==> config.mk <==
export PLATFORM = ihp-sg13g2
export DESIGN_NAME = uart_cmd_master
export DESIGN_NICKNAME = d
export VERILOG_FILES = /design/src/rtl/uart_cmd_master.sv
export SDC_FILE = /design/constraint.sdc
export NUM_CORES = 1
export LEC_CHECK = 0
export ABC_AREA = 1
export ABC_CLOCK_PERIOD_IN_PS = 1250
export BUFFER_PORTS_ARGS = -buffer_cell sg13g2_buf_2
export CAP_MARGIN = 15
export CELL_PAD_IN_SITES_DETAIL_PLACEMENT = 0
export CELL_PAD_IN_SITES_GLOBAL_PLACEMENT = 1
export CORE_ASPECT_RATIO = 1.4
export CORE_MARGIN = 20
export CORE_UTILIZATION = 43
export CTS_CLUSTER_SIZE = 7
export DETAILED_ROUTE_END_ITERATION = 7
export PLACE_DENSITY = 0.86
export SETUP_SLACK_MARGIN = 0.2
export SKIP_LAST_GASP = 1
export SLEW_MARGIN = 20
export SYNTH_ARGS = -nofsm -noshare
export SYNTH_HDL_FRONTEND = slang
export SYNTH_SLANG_ARGS = --single-unit
export TNS_END_PERCENT = 20
==> constraint.sdc <==
create_clock -name CLK -period 1.25 [get_ports CLK]
set_input_delay 0 -clock CLK [delete_from_list [all_inputs] [get_ports CLK]]
set_output_delay 0 -clock CLK [all_outputs]
set_load 0.02 [all_outputs]
==> src/rtl/uart_cmd_master.sv <==
// uart_cmd_master
//   Host-side initiator for the UART command protocol. Accepts one command,
//   sends its frame bytes one at a time to a UART transmitter, collects the
//   response bytes from a UART receiver and reports them as one result word.
//
//   Optional build macro: UART_CMD_MASTER_TIMEOUT_EN
//     defined   : a stalled command is aborted after TIMEOUT_CYCLES idle cycles
//                 and completes with RSP_TIMEOUT=1.
//     undefined : the master waits indefinitely; RSP_TIMEOUT is always 0.
//
// Ports
//   CLK, RST                  clock, asynchronous active-low reset
//   CMD_VALID / CMD_READY     command handshake (READY only in IDLE)
//   CMD_TYPE                  0=RF_WR 1=RF_RD 2=ALU_OP 3=ALU_NOP
//   CMD_ADDR, CMD_WDATA       register address / write data
//   CMD_OP_A, CMD_OP_B        ALU operands
//   CMD_FUNC                  ALU function
//   TX_DATA / TX_DATA_VALID   byte offered to the transmitter
//   TX_BUSY                   transmitter busy
//   RX_DATA / RX_DATA_VALID   received byte, one-cycle strobe
//   RSP_DATA                  response word (first byte in the low half)
//   RSP_VALID                 one-cycle completion pulse
//   RSP_TIMEOUT               qualifies RSP_VALID: command aborted
module uart_cmd_master #(
  parameter int DATA_WIDTH     = 8,
  parameter int ADDR_WIDTH     = 4,
  parameter int FUNC_WIDTH     = 4,
  parameter int TIMEOUT_WIDTH  = 16,
  parameter int TIMEOUT_CYCLES = 4095
) (
  input  logic                    CLK,
  input  logic                    RST,
  input  logic                    CMD_VALID,
  output logic                    CMD_READY,
  input  logic [1:0]              CMD_TYPE,
  input  logic [ADDR_WIDTH-1:0]   CMD_ADDR,
  input  logic [DATA_WIDTH-1:0]   CMD_WDATA,
  input  logic [DATA_WIDTH-1:0]   CMD_OP_A,
  input  logic [DATA_WIDTH-1:0]   CMD_OP_B,
  input  logic [FUNC_WIDTH-1:0]   CMD_FUNC,
  output logic [DATA_WIDTH-1:0]   TX_DATA,
  output logic                    TX_DATA_VALID,
  input  logic                    TX_BUSY,
  input  logic [DATA_WIDTH-1:0]   RX_DATA,
  input  logic                    RX_DATA_VALID,
  output logic [2*DATA_WIDTH-1:0] RSP_DATA,
  output logic                    RSP_VALID,
  output logic                    RSP_TIMEOUT
);

  localparam logic [DATA_WIDTH-1:0] HDR_WR  = DATA_WIDTH'(8'hAA);
  localparam logic [DATA_WIDTH-1:0] HDR_RD  = DATA_WIDTH'(8'hBB);
  localparam logic [DATA_WIDTH-1:0] HDR_ALU = DATA_WIDTH'(8'hCC);
  localparam logic [DATA_WIDTH-1:0] HDR_NOP = DATA_WIDTH'(8'hDD);

  typedef enum logic [2:0] {
    S_IDLE, S_SEND, S_WAIT_HI, S_WAIT_LO, S_RECV, S_DONE
  } state_t;

  state_t                  state, state_nxt;
  logic [1:0]              cmd_type;
  logic [ADDR_WIDTH-1:0]   cmd_addr;
  logic [DATA_WIDTH-1:0]   cmd_wdata, cmd_op_a, cmd_op_b;
  logic [FUNC_WIDTH-1:0]   cmd_func;
  logic [2:0]              byte_idx;   // number of frame bytes already consumed
  logic [1:0]              rsp_cnt;    // number of response bytes captured
  logic [2*DATA_WIDTH-1:0] rsp_data;
  logic [DATA_WIDTH-1:0]   cur_byte;
  logic [2:0]              n_bytes;
  logic [1:0]              n_rsp;
  logic                    accept, consume, last_sent, rx_en, rx_take, tmo_hit;

  function automatic logic [2:0] frame_len(input logic [1:0] t);
    case (t)
      2'd0:    return 3'd3;
      2'd2:    return 3'd4;
      default: return 3'd2;
    endcase
  endfunction

  function automatic logic [1:0] rsp_len(input logic [1:0] t);
    case (t)
      2'd0:    return 2'd0;
      2'd1:    return 2'd1;
      default: return 2'd2;
    endcase
  endfunction

  assign n_bytes   = frame_len(cmd_type);
  assign n_rsp     = rsp_len(cmd_type);
  assign accept    = (state == S_IDLE) && CMD_VALID;
  assign consume   = (state == S_SEND) && !TX_BUSY;
  assign last_sent = (byte_idx == n_bytes);
  // Capture window opens the cycle after the last frame byte is consumed.
  assign rx_en     = (((state == S_WAIT_HI) || (state == S_WAIT_LO)) && last_sent) ||
                     (state == S_RECV);
  assign rx_take   = rx_en && RX_DATA_VALID && (rsp_cnt != n_rsp);

  always_comb begin
    cur_byte = '0;
    case (cmd_type)
      2'd0: begin
        if (byte_idx == 3'd0)      cur_byte = HDR_WR;
        else if (byte_idx == 3'd1) cur_byte = DATA_WIDTH'(cmd_addr);
        else                       cur_byte = cmd_wdata;
      end
      2'd1: cur_byte = (byte_idx == 3'd0) ? HDR_RD : DATA_WIDTH'(cmd_addr);
      2'd2: begin
        if (byte_idx == 3'd0)      cur_byte = HDR_ALU;
        else if (byte_idx == 3'd1) cur_byte = cmd_op_a;
        else if (byte_idx == 3'd2) cur_byte = cmd_op_b;
        else                       cur_byte = DATA_WIDTH'(cmd_func);
      end
      default: cur_byte = (byte_idx == 3'd0) ? HDR_NOP : DATA_WIDTH'(cmd_func);
    endcase
  end

`ifdef UART_CMD_MASTER_TIMEOUT_EN
  logic [TIMEOUT_WIDTH-1:0] tmo_cnt;
  logic                     counting, timed_out;

  assign counting = (state == S_WAIT_HI) || (state == S_WAIT_LO) || (state == S_RECV);
  // The edge that would bring the counter to TIMEOUT_CYCLES aborts instead.
  assign tmo_hit  = counting && (tmo_cnt == TIMEOUT_WIDTH'(TIMEOUT_CYCLES - 1));

  always_ff @(posedge CLK or negedge RST) begin
    if (!RST)                              tmo_cnt <= '0;
    else if ((state_nxt != state) || rx_take) tmo_cnt <= '0;
    else if (counting)                     tmo_cnt <= tmo_cnt + 1'b1;
  end

  always_ff @(posedge CLK or negedge RST) begin
    if (!RST)        timed_out <= 1'b0;
    else if (accept) timed_out <= 1'b0;
    else if (tmo_hit && (state_nxt == S_DONE)) timed_out <= 1'b1;
  end

  assign RSP_TIMEOUT = (state == S_DONE) && timed_out;
`else
  logic unused_tmo;
  // Timeout parameters only matter in the timeout build.
  assign unused_tmo  = |TIMEOUT_WIDTH'(TIMEOUT_CYCLES);
  assign tmo_hit     = 1'b0;
  assign RSP_TIMEOUT = 1'b0;
`endif

  always_ff @(posedge CLK or negedge RST) begin
    if (!RST) state <= S_IDLE;
    else      state <= state_nxt;
  end

  always_comb begin
    state_nxt = state;
    case (state)
      S_IDLE:    if (CMD_VALID) state_nxt = S_SEND;
      S_SEND:    if (!TX_BUSY)  state_nxt = S_WAIT_HI;
      S_WAIT_HI: if (TX_BUSY)   state_nxt = S_WAIT_LO;
      S_WAIT_LO: begin
        if (!TX_BUSY) begin
          if (!last_sent)          state_nxt = S_SEND;
          else if (n_rsp == 2'd0)  state_nxt = S_DONE;
          else                     state_nxt = S_RECV;
        end
      end
      S_RECV:    if (rsp_cnt == n_rsp) state_nxt = S_DONE;
      default:   state_nxt = S_IDLE;
    endcase
    if (tmo_hit && (state_nxt == state)) state_nxt = S_DONE;
  end

  always_ff @(posedge CLK or negedge RST) begin
    if (!RST) begin
      cmd_type  <= '0;
      cmd_addr  <= '0;
      cmd_wdata <= '0;
      cmd_op_a  <= '0;
      cmd_op_b  <= '0;
      cmd_func  <= '0;
      byte_idx  <= '0;
      rsp_cnt   <= '0;
      rsp_data  <= '0;
    end else if (accept) begin
      cmd_type  <= CMD_TYPE;
      cmd_addr  <= CMD_ADDR;
      cmd_wdata <= CMD_WDATA;
      cmd_op_a  <= CMD_OP_A;
      cmd_op_b  <= CMD_OP_B;
      cmd_func  <= CMD_FUNC;
      byte_idx  <= '0;
      rsp_cnt   <= '0;
      rsp_data  <= '0;
    end else begin
      if (consume) byte_idx <= byte_idx + 1'b1;
      if (rx_take) begin
        if (rsp_cnt == 2'd0) rsp_data[DATA_WIDTH-1:0]            <= RX_DATA;
        else                 rsp_data[2*DATA_WIDTH-1:DATA_WIDTH] <= RX_DATA;
        rsp_cnt <= rsp_cnt + 1'b1;
      end
    end
  end

  assign CMD_READY     = (state == S_IDLE);
  assign TX_DATA_VALID = (state == S_SEND);
  assign TX_DATA       = (state == S_SEND) ? cur_byte : '0;
  assign RSP_VALID     = (state == S_DONE);
  assign RSP_DATA      = rsp_data;

endmodule

==> ihp-sg13g2_excerpts/config.mk <==
# Some lines of ihp-sg13g2/config.mk
# The design's config.mk overrides what is set with ?=.
export DONT_USE_CELLS += \
sg13g2_lgcp_1 \
sg13g2_sighold \
sg13g2_slgcp_1 \
sg13g2_dfrbp_2
export IO_PLACER_V ?= Metal2
export IO_PLACER_H ?= Metal3
export MIN_ROUTING_LAYER    ?= Metal2
export MAX_ROUTING_LAYER    ?= Metal5
==> ihp-sg13g2_excerpts/tech.lef <==
# Some lines of ihp-sg13g2/lef/sg13g2_tech.lef
LAYER Metal2
  TYPE ROUTING ;
  DIRECTION VERTICAL ;
  PITCH 0.48 ;
  WIDTH 0.20 ;
END Metal2
LAYER Metal3
  TYPE ROUTING ;
  DIRECTION HORIZONTAL ;
  PITCH 0.42 ;
  WIDTH 0.20 ;
END Metal3
LAYER Metal4
  TYPE ROUTING ;
  DIRECTION VERTICAL ;
  PITCH 0.48 ;
  WIDTH 0.20 ;
END Metal4
LAYER Metal5
  TYPE ROUTING ;
  DIRECTION HORIZONTAL ;
  PITCH 0.42 ;
  WIDTH 0.20 ;
END Metal5
# Some lines of ihp-sg13g2/lef/sg13g2_stdcell.lef
SITE CoreSite
  CLASS CORE ;
  SIZE 0.48 BY 3.78 ;
END CoreSite
==> ihp-sg13g2_excerpts/setRC.tcl <==
# Some lines of ihp-sg13g2/setRC.tcl
# kohm/um and pF/um, for estimates until the routed wires are extracted.
set_layer_rc -layer Metal2 -resistance 2.53519E-03 -capacitance 1.69121E-04
set_layer_rc -layer Metal3 -resistance 1.54329E-03 -capacitance 1.82832E-04
set_layer_rc -layer Metal4 -resistance 6.31424E-04 -capacitance 1.66454E-04
set_layer_rc -layer Metal5 -resistance 6.84051E-04 -capacitance 8.57431E-05
set_wire_rc -signal -resistance 2.07259E-03 -capacitance 1.73072E-04
set_wire_rc -clock -resistance 2.48603E-03 -capacitance 1.44812E-04
==> ihp-sg13g2_excerpts/cells.lib <==
/* An excerpt, not the whole library; the values are those that the flow read. It holds, for a
   selection of cell families, the type with the most instances after synthesis of run 1. It also
   covers part of the worst setup path after layout of run 1. Delay tables are given for some arcs
   of that path. Further tables are examples, with their first few index points only. Everything
   else is left out. */
/* ihp-sg13g2/lib/sg13g2_stdcell_typ_1p20V_25C.lib */
library (sg13g2_stdcell_typ_1p20V_25C) {
  delay_model : table_lookup;
  capacitive_load_unit (1,pf);
  leakage_power_unit : "1pW";
  time_unit : "1ns";
  voltage_unit : "1V";
  nom_temperature : 25;
  nom_voltage : 1.2;
  operating_conditions (sg13g2_stdcell_typ_1p20V_25C) {
    process : 1;
    temperature : 25;
    voltage : 1.2;
  }
  lu_table_template (TIMING_DELAY_7x7ds1) {
    variable_1 : input_net_transition;
    variable_2 : total_output_net_capacitance;
  }
  power_lut_template (passive_POWER_7x1ds1) {
    variable_1 : input_transition_time;
  }
  cell (sg13g2_dfrbpq_1) {
    area : 48.9888;
    cell_leakage_power : 510.516;
    pin (Q) {
      direction : "output";
      function : "IQ";
    }
    pin (CLK) {
      direction : "input";
      capacitance : 0.00276968;
      rise_capacitance : 0.00296935;
      fall_capacitance : 0.00253673;
      internal_power () {
        rise_power (passive_POWER_7x1ds1) {
          index_1 ("0.0186, 0.0966, 0.174");
          values ( \
            "0.0110468, 0.0106605, 0.0106869" \
          );
        }
      }
    }
    pin (D) {
      direction : "input";
      capacitance : 0.00141962;
      rise_capacitance : 0.00140953;
      fall_capacitance : 0.00142972;
    }
    pin (RESET_B) {
      direction : "input";
      capacitance : 0.00508666;
      rise_capacitance : 0.00509659;
      fall_capacitance : 0.00507838;
    }
    ff (IQ,IQN) {
      clear : "RESET_B'";
      clocked_on : "CLK";
      next_state : "D";
    }
  }
  cell (sg13g2_inv_1) {
    area : 5.4432;
    pin (Y) {
      direction : "output";
      function : "!(A)";
      timing () {
        related_pin : "A";
        timing_sense : negative_unate;
        timing_type : combinational;
        cell_fall (TIMING_DELAY_7x7ds1) {
          index_1 ("0.0186, 0.0966, 0.174, 0.3294, 0.6408, 1.263, 2.5074");
          index_2 ("0.001, 0.0234, 0.039, 0.0648, 0.108, 0.18, 0.3");
          values ( \
            "0.0198838, 0.0721482, 0.106608, 0.163526, 0.258838, 0.417664, 0.68239", \
            "0.0396842, 0.11785, 0.155482, 0.21366, 0.309006, 0.467732, 0.732414", \
            "0.0504068, 0.151895, 0.196172, 0.259858, 0.357974, 0.517016, 0.781368", \
            "0.0639681, 0.20284, 0.259958, 0.33725, 0.447722, 0.613551, 0.87889", \
            "0.0825663, 0.278092, 0.355484, 0.457674, 0.59548, 0.788178, 1.07181", \
            "0.10692, 0.382434, 0.493138, 0.633677, 0.820791, 1.06594, 1.40599", \
            "0.138582, 0.518518, 0.678865, 0.883179, 1.1421, 1.4823, 1.92415" \
          );
        }
      }
    }
    pin (A) {
      direction : "input";
      capacitance : 0.00286745;
      rise_capacitance : 0.0029192;
      fall_capacitance : 0.00281571;
    }
  }
  cell (sg13g2_mux2_1) {
    area : 18.144;
    cell_leakage_power : 246.339;
    pin (X) {
      direction : "output";
      function : "(!S*A0)+(S*A1)";
    }
    pin (A0) {
      direction : "input";
      capacitance : 0.00278055;
      rise_capacitance : 0.00282301;
      fall_capacitance : 0.00273808;
    }
    pin (A1) {
      direction : "input";
      capacitance : 0.00288461;
      rise_capacitance : 0.0029269;
      fall_capacitance : 0.00284232;
    }
    pin (S) {
      direction : "input";
      capacitance : 0.00505031;
      rise_capacitance : 0.00509659;
      fall_capacitance : 0.00500403;
    }
  }
  cell (sg13g2_nand2_1) {
    area : 7.2576;
    cell_leakage_power : 81.2456;
    pin (Y) {
      direction : "output";
      function : "!(A*B)";
    }
    pin (A) {
      direction : "input";
      capacitance : 0.00288593;
      rise_capacitance : 0.00292764;
      fall_capacitance : 0.00284422;
    }
    pin (B) {
      direction : "input";
      capacitance : 0.00297812;
      rise_capacitance : 0.00309603;
      fall_capacitance : 0.0028602;
    }
  }
  cell (sg13g2_nor2_2) {
    area : 10.8864;
    pin (Y) {
      direction : "output";
      function : "!(A+B)";
      timing () {
        related_pin : "A";
        timing_sense : negative_unate;
        timing_type : combinational;
        cell_rise (TIMING_DELAY_7x7ds1) {
          index_1 ("0.0186, 0.0966, 0.174, 0.3294, 0.6408, 1.263, 2.5074");
          index_2 ("0.001, 0.0234, 0.039, 0.0648, 0.108, 0.18, 0.3");
          values ( \
            "0.0393946, 0.106203, 0.15156, 0.226241, 0.351065, 0.55913, 0.905332", \
            "0.0627281, 0.136898, 0.183051, 0.258155, 0.383367, 0.591488, 0.938075", \
            "0.0745904, 0.16073, 0.209575, 0.286174, 0.411712, 0.620061, 0.966714", \
            "0.0886413, 0.198483, 0.254663, 0.338018, 0.468399, 0.678387, 1.02547", \
            "0.103554, 0.253653, 0.325128, 0.424193, 0.570256, 0.792368, 1.14477", \
            "0.12346, 0.326083, 0.422011, 0.551189, 0.728166, 0.984079, 1.36435", \
            "0.151259, 0.4223, 0.551574, 0.725507, 0.961217, 1.27751, 1.72753" \
          );
        }
      }
    }
    pin (A) {
      direction : "input";
      capacitance : 0.00580332;
      rise_capacitance : 0.0057576;
      fall_capacitance : 0.00584904;
    }
    pin (B) {
      direction : "input";
      capacitance : 0.00560432;
      rise_capacitance : 0.00575112;
      fall_capacitance : 0.00545751;
    }
  }
}
* Use of the excerpt's cells after synthesis of run 1
** Cells by type
- dfrbpq_1 :: count 58, total area 2841.4 um^2
- nand2_1 :: count 54, total area 391.9 um^2
- mux2_1 :: count 28, total area 508.0 um^2
- inv_1 :: count 24, total area 130.6 um^2
- nor2_2 :: count 5, total area 54.4 um^2
- types not in the excerpt (23) :: count 156, total area 1480.4 um^2
- total :: count 325, total area 5406.7 um^2

* Worst setup path after layout of run 1, arc by arc
With extracted wires. A load is pins plus wire; the timer also models wire resistance, so a delay can differ from the table's value at that load.
** Launch
- Path type :: reg2out
- Clock arrival at the launching flip-flop :: 0.3318 ns
** Arc by arc
- dfrbpq_2 :: arc CLK->Q, transitions rise->fall, input wire delay 0.0000 ns, slew at the input 0.0313 ns, load capacitance 0.0251 pF, arc delay 0.2056 ns
- nor2_2 :: arc A->Y, transitions fall->rise, input wire delay 0.0003 ns, slew at the input 0.0509 ns, load capacitance 0.0188 pF, arc delay 0.1044 ns
- inv_1 :: arc A->Y, transitions rise->fall, input wire delay 0.0002 ns, slew at the input 0.0946 ns, load capacitance 0.0067 pF, arc delay 0.0588 ns
- nor2_2 :: arc B->Y, transitions fall->rise, input wire delay 0.0001 ns, slew at the input 0.0397 ns, load capacitance 0.0142 pF, arc delay 0.0788 ns
- buf_4 :: arc A->X, transitions rise->rise, input wire delay 0.0001 ns, slew at the input 0.0761 ns, load capacitance 0.0429 pF, arc delay 0.1360 ns
- a21oi_1 :: arc B1->Y, transitions rise->fall, input wire delay 0.0005 ns, slew at the input 0.0588 ns, load capacitance 0.0038 pF, arc delay 0.0416 ns
- o21ai_1 :: arc B1->Y, transitions fall->rise, input wire delay 0.0000 ns, slew at the input 0.0515 ns, load capacitance 0.0118 pF, arc delay 0.0775 ns
- nor4_2 :: arc C->Y, transitions rise->fall, input wire delay 0.0002 ns, slew at the input 0.1476 ns, load capacitance 0.0034 pF, arc delay 0.0716 ns
- nor2_1 :: arc B->Y, transitions fall->rise, input wire delay 0.0000 ns, slew at the input 0.0436 ns, load capacitance 0.0081 pF, arc delay 0.0857 ns
- buf_2 :: arc A->X, transitions rise->rise, input wire delay 0.0002 ns, slew at the input 0.0871 ns, load capacitance 0.0262 pF, arc delay 0.1277 ns
** At the end point
- Data arrival time :: 1.3215 ns
- Required time :: 1.2500 ns
- Setup slack :: -0.0715 ns

==> metrics.yaml, run 1 <==
period_minus_slack_ns: 1.32
critPathKind: "reg -> out"
finalWirelength_um: 12900
ys_ff_latch: 58
core.rowCount: 34
syn_area_per_cell_sq_um: 16.6
ys_top_cells_by_area: "dfrbpq_1, mux2_1, nand2_1"
finalInstanceArea_sq_um: 7970
p_clk_share_pct: 16.8
comb_power_share_pct: 39.0
swShare_pct: 29.5
ys_types: 28
antenna_found_initial: 0
fillers: 589
worst-path-max-fanout: 7
p_switching_w: 0.00267
fp.dieH_um: 173
synthCells: 325
outcome: "complete, but fails checks"
final_common_cell: "buf_2"
synth_top_area_share_pct: 52.6
die_area_sq_um: 23300
synth_top_area_cell: "dfrbpq_1"
initial_utilization_pct: 44.5
gp_congestion: 0.535
insertion_delay_ns: 0.34
drtPass1Iterations: 4
vias_per_cell: 5.53
p_leak_nw: 332
setup_viol: 8
r2r_end: "RSP_DATA[11]$_DFFE_PN0P_"
clock_skew_ns: 0.00384
drtIter0Drc: 154
top_level_ports: 75
crit_path_start: "byte_idx[2]$_DFFE_PN0P_"
min_delay_worst_endpoint: "RSP_DATA[7]$_DFFE_PN0P_"
worst_pin_slew_ns: 0.245
critical_path_arrival_ns: 1.32
die_width_um: 135
post_dp_cell_area_sq_um: 6250
layout-drive-gt1-share_pct: 32.5
worst-r2r-cell-count: 11
ctsRootBufferMaster: "buf_4"
max_slew_margin_pct: 90.2
drt.antenna.violating_nets: 0
final_cell_mix: "buf_2, dfrbpq_1, nand2_1, dlygate4sd3_1, buf_1"
drv_fanout: 1
grt_max_degree: 17
cts_tree: "done"
r2r_slack_ns: 0.09
wl_per_cell_um: 24.8
worst_slack_ns: -0.0715
globalRoute.totalOverflow: 0
max_freq_mhz: 757
r2r-start: "cmd_type[1]$_DFFE_PN0P_"
violations: "max-fanout violations, negative setup slack"
hold_viol_final: 0
portBuffers: 73
n_antenna_cell: 0
rsz0062_at_grt: "true"
first_global_vias: 2890
core_sq_um: 12200
worst_setup_path_start_kind: "register"
clk_pin_slew_ns: 0.03
yosysSeqAreaShare_pct: 52.6
hold_start: "RX_DATA_VALID"
report.power.total_w: 0.00907
syn_area_sq_um: 5410
clkSinkCount: 58
slew_viol_final: 0
dr_total_vias: 2890
grt_pass1_wl_um: 19200
syn-num-nets: 372
hold_class: "in -> reg"
p_int_w: 0.00640
drv_cap: 0
cts_max_level: 4
syn_to_final_growth_pct: 47.3
power_frac_seq_pct: 44.2
cts_buffers: 17
endpoint_kind: "output port"
required_ns: 1.25
holdPathStages: 7
drc_errors: 0
synth_warnings: 1
dp_hpwl_um: 9470
irDropWorstVdd_mv: 12.6
nets: 566
fin_crit_sh_pct: 106
cts.path.max_buffers: 2
p_per_area_nw_per_um2: 1140
taps: 0
grt.total_usage_pct: 7.75
==> worst max-delay path, cell delays in order (launching register included) <==
cell and delay, ns:
dfrbpq_2 0.21, nor2_2 0.10, inv_1 0.06, nor2_2 0.08
buf_4 0.14, a21oi_1 0.04, o21ai_1 0.08, nor4_2 0.07
nor2_1 0.09, buf_2 0.13
==> layer usage <==
layer | up-vias | global-route usage (%) | wire (um) | part of all wire (%)
Metal5 | - | 0 | 0 | 0
Metal4 | 0 | 0.0619 | 309 | 2.4
Metal3 | 56 | 10.6 | 5080 | 39
Metal2 | 1312 | 21.8 | 7560 | 58
Metal1 | 1522 | - | - | -
==> cell type report <==
| class | count | area, sq um | share of cell area [%] |
|---|---|---|---|
| clock buffer | 17 | 392 | 4.92 |
| multi-input combinational | 227 | 2360 | 29.6 |
| clock inverter | 6 | 32.7 | 0.410 |
| timing repair buffer | 186 | 2150 | 27.0 |
| tie | 1 | 7.26 | 0.0911 |
| inverter | 28 | 172 | 2.16 |
| sequential | 58 | 2850 | 35.8 |
==> cells in the mapped netlist, drive strengths merged <==
cell type and n:
nand2 59, dfrbpq 58, nor2 31, inv 28, mux2 28, nand3 28
a21oi 27, o21ai 14, nor2b 13, buf 11, nand2b 6, nor3 6
a22oi 5, xnor2 4, nor4 2, a21o 1, a221oi 1, and3 1
nand3b 1, tielo 1
==> registers in the layout (all words and copies together), names as in the netlist <==
| register | flops |
|---|---|
| cmd_addr | 4 |
| cmd_op_a | 8 |
| cmd_type | 2 |
| byte_idx | 3 |
| state | 3 |
| cmd_op_b | 8 |
| cmd_wdata | 8 |
| rsp_cnt | 2 |
| RSP_DATA | 16 |
| cmd_func | 4 |
==> per-stage QoR <==
step                      TNS, ns  util, %  worst slack, ns  hold WS (ns)  std cells
after detailed placement        0     51.4           0.0572         0.184        428
final                      -0.323     65.6          -0.0715        0.0220        523
after CTS                  -0.340     64.0          -0.0776        0.0141        513
after global routing        -1.18     65.6           -0.182        0.0118        523
after global placement          0     51.4           0.0367         0.179        428
after floorplan                 0        -            0.185        0.0970        325
==> power groups by stage <==
stage               registers (W)  logic, W  clock network, W
floorplan                 0.00401   0.00176                 0
global placement          0.00400   0.00268                 0
detailed placement        0.00401   0.00274                 0
CTS                       0.00401   0.00332           0.00154
global route              0.00408   0.00381           0.00162
finish                    0.00401   0.00354           0.00152
==> timing repair <==
item	in CTS	in global routing
setup endpoints to repair	54	63
cloned	0	0
setup buffers	18	9
pin swaps	17	6
endpoints found under the hold margin	56	1
hold buffers	44	1
resized for setup	40	23
==> cell families (layout without fill, tap and decap cells) <==
family | count (synthesis) | after routing | synth area share (%)
AO/OA/AOI/OAI | 48 | 48 | 8.39
XOR/XNOR | 4 | 4 | 1.07
AND/OR/NAND/NOR | 147 | 147 | 22.7
buffers and inverters | 39 | 237 | 5.74
multiplexers | 28 | 28 | 9.40
other | 1 | 1 | 0.134
flip-flops | 58 | 58 | 52.6
==> worst max path at each step <==
| stage | end | slack (ns) | depth (start not counted) |
|---|---|---|---|
| finish | TX_DATA[3] | -0.07 | 9 |
| global placement | TX_DATA[1] | 0.04 | 9 |
| floorplan | RSP_DATA[10]$_DFFE_PN0P_ | 0.19 | 11 |
| global route | TX_DATA[3] | -0.18 | 10 |
| CTS | TX_DATA[1] | -0.08 | 10 |
| detailed placement | TX_DATA[6] | 0.06 | 9 |
No activity file was read; power rests on OpenSTA's default activity.
==> inputs of run 2 (changes only) <==
--- a/config.mk
+++ b/config.mk
@@ -17,6 +17,7 @@
 export CTS_CLUSTER_SIZE = 7
 export DETAILED_ROUTE_END_ITERATION = 7
 export PLACE_DENSITY = 0.86
+export RECOVER_POWER = 100
 export SETUP_SLACK_MARGIN = 0.2
 export SKIP_LAST_GASP = 1
 export SLEW_MARGIN = 20
==> metrics.yaml, run 2 (same netlist as run 1, synthesis figures left out) <==
outcome: "complete, but fails checks"
violations: "max-fanout violations, negative setup slack"
worstPathCellList: "nor2_2 -> inv_1 -> nor2_2 -> buf_4 -> a21oi_1 -> o21ai_1 -> nor4_2 -> nor2_1 -> buf_2"
period_minus_slack_ns: 1.32  # -0.00192 ns
max_slew_margin_pct: 90.2  # about the same
worst_pin_slew_ns: 0.245  # -0.000726 ns
endpoint_kind: "output port"
core.rowCount: 34  # unchanged
setup_viol: 8  # unchanged
core_sq_um: 12200  # unchanged
clkSinkCount: 58  # unchanged
syn_to_final_growth_pct: 45.7
worst_slack_ns: -0.0696  # +0.00192 ns
nets: 566  # unchanged
fillers: 611  # +3.7%
critical_path_arrival_ns: 1.32  # about the same
slowest_delay_ns: 0.21  # about the same
p_leak_nw: 331  # -0.25%
max_freq_mhz: 758  # +0.15%
cts_tree: "done"
rsz0062_at_grt: "true"
cp_top_family: "simple AND/OR/NAND/NOR gates"
worst_setup_path_start_kind: "register"
worst-path-max-fanout: 7  # unchanged
p_per_area_nw_per_um2: 1140  # about the same
cts_max_level: 4  # unchanged
critPathKind: "reg -> out"
drtPass1Iterations: 4  # unchanged
final_common_cell: "buf_2"
layout-drive-gt1-share_pct: 26.4  # -6.1 points
grt_pass1_wl_um: 19200  # unchanged
drc_errors: 0  # unchanged
wl_per_cell_um: 24.8  # about the same
antenna_found_initial: 0  # unchanged
ctsRootBufferMaster: "buf_4"
globalRoute.totalOverflow: 0  # unchanged
grt_max_degree: 17  # unchanged
grt.total_usage_pct: 7.75  # unchanged
final_cell_mix: "buf_2, buf_1, dfrbpq_1, nand2_1, dlygate4sd3_1"
fp.dieH_um: 173  # unchanged
dp_hpwl_um: 9470  # unchanged
top_level_ports: 75  # unchanged
critPathSlowestCell: "dfrbpq_2"
die_width_um: 135  # unchanged
cpMostUsedCell: "nor2_2"
initial_utilization_pct: 44.5  # unchanged
clock_skew_ns: 0.00445  # +0.000615 ns
insertion_delay_ns: 0.33  # about the same
dr_total_vias: 2885  # -0.17%
portBuffers: 73  # unchanged
clk_pin_slew_ns: 0.03  # about the same
drv_fanout: 1  # unchanged
die_area_sq_um: 23300  # unchanged
drt.antenna.violating_nets: 0  # unchanged
vias_per_cell: 5.52  # -0.17%
hold_viol_final: 0  # unchanged
crit_buf_inv: 3  # unchanged
gp_congestion: 0.535  # unchanged
largest_reg_flops: 16  # unchanged
n_antenna_cell: 0  # unchanged
hold_class: "in -> reg"
taps: 0  # unchanged
cts.path.max_buffers: 2  # unchanged
irDropWorstVdd_mv: 12.7  # +0.67%
fin_crit_sh_pct: 106  # -0.15 points
first_global_vias: 2890  # unchanged
required_ns: 1.25  # about the same
drtIter0Drc: 144  # -6.5%
timing.hold.ws_ns: 0.0614  # +0.0393 ns
dp_slack_ns: 0.0572  # unchanged
slew_viol_final: 0  # unchanged
drv_cap: 0  # unchanged
finalWirelength_um: 13000  # about the same
cts_buffers: 17  # unchanged
[run 2: cell count changes in the layout (fill, tap and decap cells not counted), moves of 2 or more]
cell     delta
buf_1      +25
buf_2      -23
inv_1       +2
nand2_1     +2
nand2_2     -2
nor2_1      +2
nor2_2      -2
[run 2: per-layer routing]
| layer | up-vias | global-route usage [%] | routed length (um) |
|---|---|---|---|
| Metal1 | 1522 | - | - |
| Metal2 | 1310 | 21.8 | 7560 |
| Metal3 | 53 | 10.6 | 5120 |
| Metal4 | 0 | 0.0619 | 273 |
| Metal5 | - | 0 | 0 |
[run 2: layout make-up]
type | instances | area (sq um) | area share, %
tie cells | 1 | 7.26 | 0.0921
inverters | 28 | 165 | 2.10
multi-input cells | 227 | 2340 | 29.8
clock buffers | 17 | 392 | 4.97
clock inverters | 6 | 32.7 | 0.415
repair buffers | 186 | 2090 | 26.5
flip-flops and latches | 58 | 2850 | 36.2
[run 2: metrics by stage]
| step | area [sq um] | instances | TNS, ns | total power [W] | util, % |
|---|---|---|---|---|---|
| 4_1_cts | 7780 | 513 | -0.340 | 0.00887 | 64.0 |
| 5_1_grt | 7880 | 523 | -3.94 | 0.00941 | 64.8 |
| 6_report | 7880 | 523 | -0.314 | 0.00896 | 64.8 |
| 3_5_place_dp | 6250 | 428 | 0 | 0.00674 | 51.4 |
| 2_1_floorplan | 5410 | 325 | 0 | 0.00577 | - |
| 3_3_place_gp | 6250 | 428 | 0 | 0.00668 | 51.4 |
[run 2: path summary, 6_finish.rpt]
check,from,end,slack (ns),cells after the start
max,byte_idx[2]$_DFFE_PN0P_,TX_DATA[3],-0.07,9
min,RX_DATA_VALID,RSP_DATA[7]$_DFFE_PN0P_,0.06,7
max reg2reg,state[0]$_DFFE_PN0P_,RSP_DATA[11]$_DFFE_PN0P_,0.02,9
min reg2reg,RSP_DATA[4]$_DFFE_PN0P_,RSP_DATA[4]$_DFFE_PN0P_,0.29,2
max in group asynchronous,RST,cmd_addr[1]$_DFFE_PN0P_,0.44,4
min in group asynchronous,RST,RSP_DATA[1]$_DFFE_PN0P_,0.25,2
[run 2: where the power goes]
| group | switching (W) | internal [W] |
|---|---|---|
| sequential | 0.000342 | 0.00366 |
| combinational | 0.00177 | 0.00168 |
| clock | 0.000541 | 0.000977 |
| total | 0.00265 | 0.00631 |
[run 2: worst reg2reg max path: stages, from the launching register on]
cell,delay [ns]
dfrbpq_1,0.20
nor2_1,0.08
inv_1,0.04
nor2_1,0.10
nand2_1,0.11
buf_1,0.18
buf_1,0.15
buf_1,0.13
nand3_1,0.06
nand2_1,0.05
[run 2: what timing repair did]
| action | in CTS | in global routing |
|---|---|---|
| gates resized for setup | 40 | 23 |
| pin swaps | 17 | 6 |
| endpoints found under the hold margin | 56 | 1 |
| setup endpoints to repair | 54 | 63 |
| hold buffers | 44 | 1 |
| setup buffers | 18 | 9 |
==> inputs of run 3 (changes only) <==
--- a/config.mk
+++ b/config.mk
@@ -11,7 +11,7 @@
 export CAP_MARGIN = 15
 export CELL_PAD_IN_SITES_DETAIL_PLACEMENT = 0
 export CELL_PAD_IN_SITES_GLOBAL_PLACEMENT = 1
-export CORE_ASPECT_RATIO = 1.4
+export CORE_ASPECT_RATIO = 0.5
 export CORE_MARGIN = 20
 export CORE_UTILIZATION = 43
 export CTS_CLUSTER_SIZE = 7
==> metrics.yaml, run 3 (same netlist as run 1, synthesis figures left out) <==
outcome: "complete, but fails checks"
violations: "max-fanout violations, negative setup slack"
die_area_sq_um: 23700  # +1.8%
core_sq_um: 12000  # -1.5%
n_antenna_cell: 0  # unchanged
gp_congestion: 0.510  # -4.8%
largest_reg_flops: 16  # unchanged
fp.dieH_um: 119  # -31%
period_minus_slack_ns: 1.34  # +0.0168 ns
cpMostUsedCell: "nand2_2"
worst_slack_ns: -0.0864  # -0.0168 ns
cts_tree: "done"
dp_slack_ns: 0.0483  # -0.00897 ns
drv_cap: 0  # unchanged
clk_pin_slew_ns: 0.03  # about the same
vias_per_cell: 5.99  # +8.5%
gr-usage-metal3_pct: 11.9  # +1.3 points
top_level_ports: 75  # unchanged
worst_setup_path_start_kind: "register"
hold_viol_final: 0  # unchanged
endpoint_kind: "output port"
max_freq_mhz: 748  # -1.3%
rsz0062_at_grt: "true"
finalCoreUtilization_pct: 70.8  # +5.9 points
critical_path_arrival_ns: 1.34  # +0.02 ns
antenna_found_initial: 0  # unchanged
wl_per_cell_um: 28.1  # +14%
drtIter0Drc: 252  # +75%
swShare_pct: 29.8  # +0.24 points
clkSinkCount: 58  # unchanged
grt_max_degree: 17  # unchanged
critPathKind: "reg -> out"
cts_max_level: 4  # unchanged
finalSetupTns_ns: -1.45  # -1.13 ns
final_common_cell: "buf_1"
clock_skew_ns: 0.00404  # -0.000408 ns
p_clk_share_pct: 25.1  # +8.2 points
p_int_w: 0.00742  # +18%
use_metal2_pct: 22.7  # +0.95 points
p_per_area_nw_per_um2: 1250  # +9.6%
core.rowCount: 20  # -41%
irDropWorstVdd_mv: 34.1  # +170%
setup_viol: 33  # +25
grt.busiest_layer: "Metal2"
portBuffers: 73  # unchanged
comb_power_share_pct: 36.7  # -1.8 points
layout-drive-gt1-share_pct: 28.1  # +1.7 points
dp_hpwl_um: 9300  # -1.8%
power_frac_seq_pct: 38.2  # -6.4 points
cp_top_family: "buffers and inverters"
fillers: 501  # -18%
cts_buffers: 17  # unchanged
initial_utilization_pct: 45.2  # +0.66 points
ctsRootBufferMaster: "buf_8"
drc_errors: 0  # unchanged
critPathSlowestCell: "dfrbpq_2"
slowest_delay_ns: 0.19  # -0.02 ns
worst_pin_slew_ns: 0.257  # +0.0126 ns
grt_pass1_wl_um: 22700  # +18%
first_global_vias: 3295  # +14%
hold_class: "in -> reg"
grt.total_usage_pct: 8.54  # +0.80 points
worst-path-max-fanout: 5  # -2
final_cell_mix: "buf_1, buf_2, dfrbpq_1, dlygate4sd3_1, nand2_1"
dr_total_vias: 3299  # +14%
insertion_delay_ns: 0.29  # -0.04 ns
finalWirelength_um: 15500  # +20%
die_width_um: 199  # +47%
use_metal4_pct: 1.12  # +1.1 points
drv_fanout: 1  # unchanged
p_switching_w: 0.00315  # +19%
drtPass1Iterations: 4  # unchanged
crit_buf_inv: 5  # +2
nets: 594  # +4.9%
fin_crit_sh_pct: 107  # +1.3 points
globalRoute.totalOverflow: 0  # unchanged
required_ns: 1.25  # about the same
syn_to_final_growth_pct: 56.7
p_leak_nw: 310  # -6.5%
cts.path.max_buffers: 2  # unchanged
max_slew_margin_pct: 89.7  # -0.50 points
worstPathCellList: "buf_2 -> nand2_2 -> buf_1 -> inv_4 -> buf_2 -> o21ai_1 -> nand2_1 -> nand2_2 -> nand2_2 -> a21oi_2 -> buf_8"
slew_viol_final: 0  # unchanged
taps: 0  # unchanged
drt.antenna.violating_nets: 0  # unchanged
## run 3: cell types whose count changed in the layout (fill, tap and decap cells not counted), sizes merged
| cell | previous run | this run |
|---|---|---|
| buf | 158 | 187 |
| dlygate4sd3 | 45 | 44 |
## run 3: final timing paths
kind,start,slack [ns],cells past startpoint,to
worst min register to register,RSP_DATA[0]$_DFFE_PN0P_,0.29,2,RSP_DATA[0]$_DFFE_PN0P_
max in group asynchronous,RST,0.41,4,RSP_DATA[2]$_DFFE_PN0P_
worst max register to register,byte_idx[0]$_DFFE_PN0P_,-0.08,15,byte_idx[1]$_DFFE_PN0P_
worst min-delay path,CMD_VALID,0.04,4,rsp_cnt[0]$_DFFE_PN0P_
min in group asynchronous,RST,0.32,2,cmd_wdata[1]$_DFFE_PN0P_
worst max-delay path,byte_idx[1]$_DFFE_PN0P_,-0.09,11,TX_DATA[0]
## run 3: stage by stage
step	power, W	cells	hold WS, ns	instance area [sq um]
finish	0.0106	551	0.0435	8480
global route	0.0110	551	0.0666	8480
CTS	0.0101	548	0.0286	8330
detailed placement	0.00670	426	0.182	6240
global placement	0.00663	426	0.180	6240
floorplan	0.00577	325	0.0970	5410
## run 3: worst reg2reg max path, stage delays in order (launching register included)
cell and delay (ns):
dfrbpq_2 0.21, nand2_2 0.08, buf_1 0.08, buf_1 0.06, buf_1 0.06, buf_1 0.06, buf_1 0.07, buf_1 0.06
buf_1 0.06, buf_1 0.06, buf_1 0.07, buf_1 0.07, buf_1 0.06, buf_1 0.06, nand2b_1 0.08, o21ai_1 0.05
## run 3: routing by layer
layer   vias up  wire length, um
Metal1     1575                -
Metal2     1543             8190
Metal4        0             1160
Metal3      181             6150
Metal5        -                0
## run 3: power groups by stage
stage	combinational, W	sequential [W]	clock, W
floorplan	0.00176	0.00401	0
finish	0.00388	0.00404	0.00265
CTS	0.00342	0.00401	0.00268
global placement	0.00261	0.00402	0
detailed placement	0.00267	0.00403	0
global route	0.00415	0.00409	0.00277
## run 3: layout make-up
type                            count  area, sq um  area share [%]
Clock buffer                       17          749            8.84
Clock inverter                      6         32.7           0.385
Inverter                           28          180            2.12
Multi-Input combinational cell    227         2390            28.2
Sequential cell                    58         2850            33.6
Tie cell                            1         7.26          0.0856
Timing Repair Buffer              214         2270            26.8
## run 3: what timing repair did
| action | in CTS | in global routing |
|---|---|---|
| setup buffers | 55 | 3 |
| gates cloned | 0 | 0 |
| hold buffers | 44 | 0 |
| endpoints found under the hold margin | 55 | 0 |
| pin swaps | 15 | 19 |
| setup endpoints to repair | 58 | 66 |
| gates resized for setup | 38 | 38 |
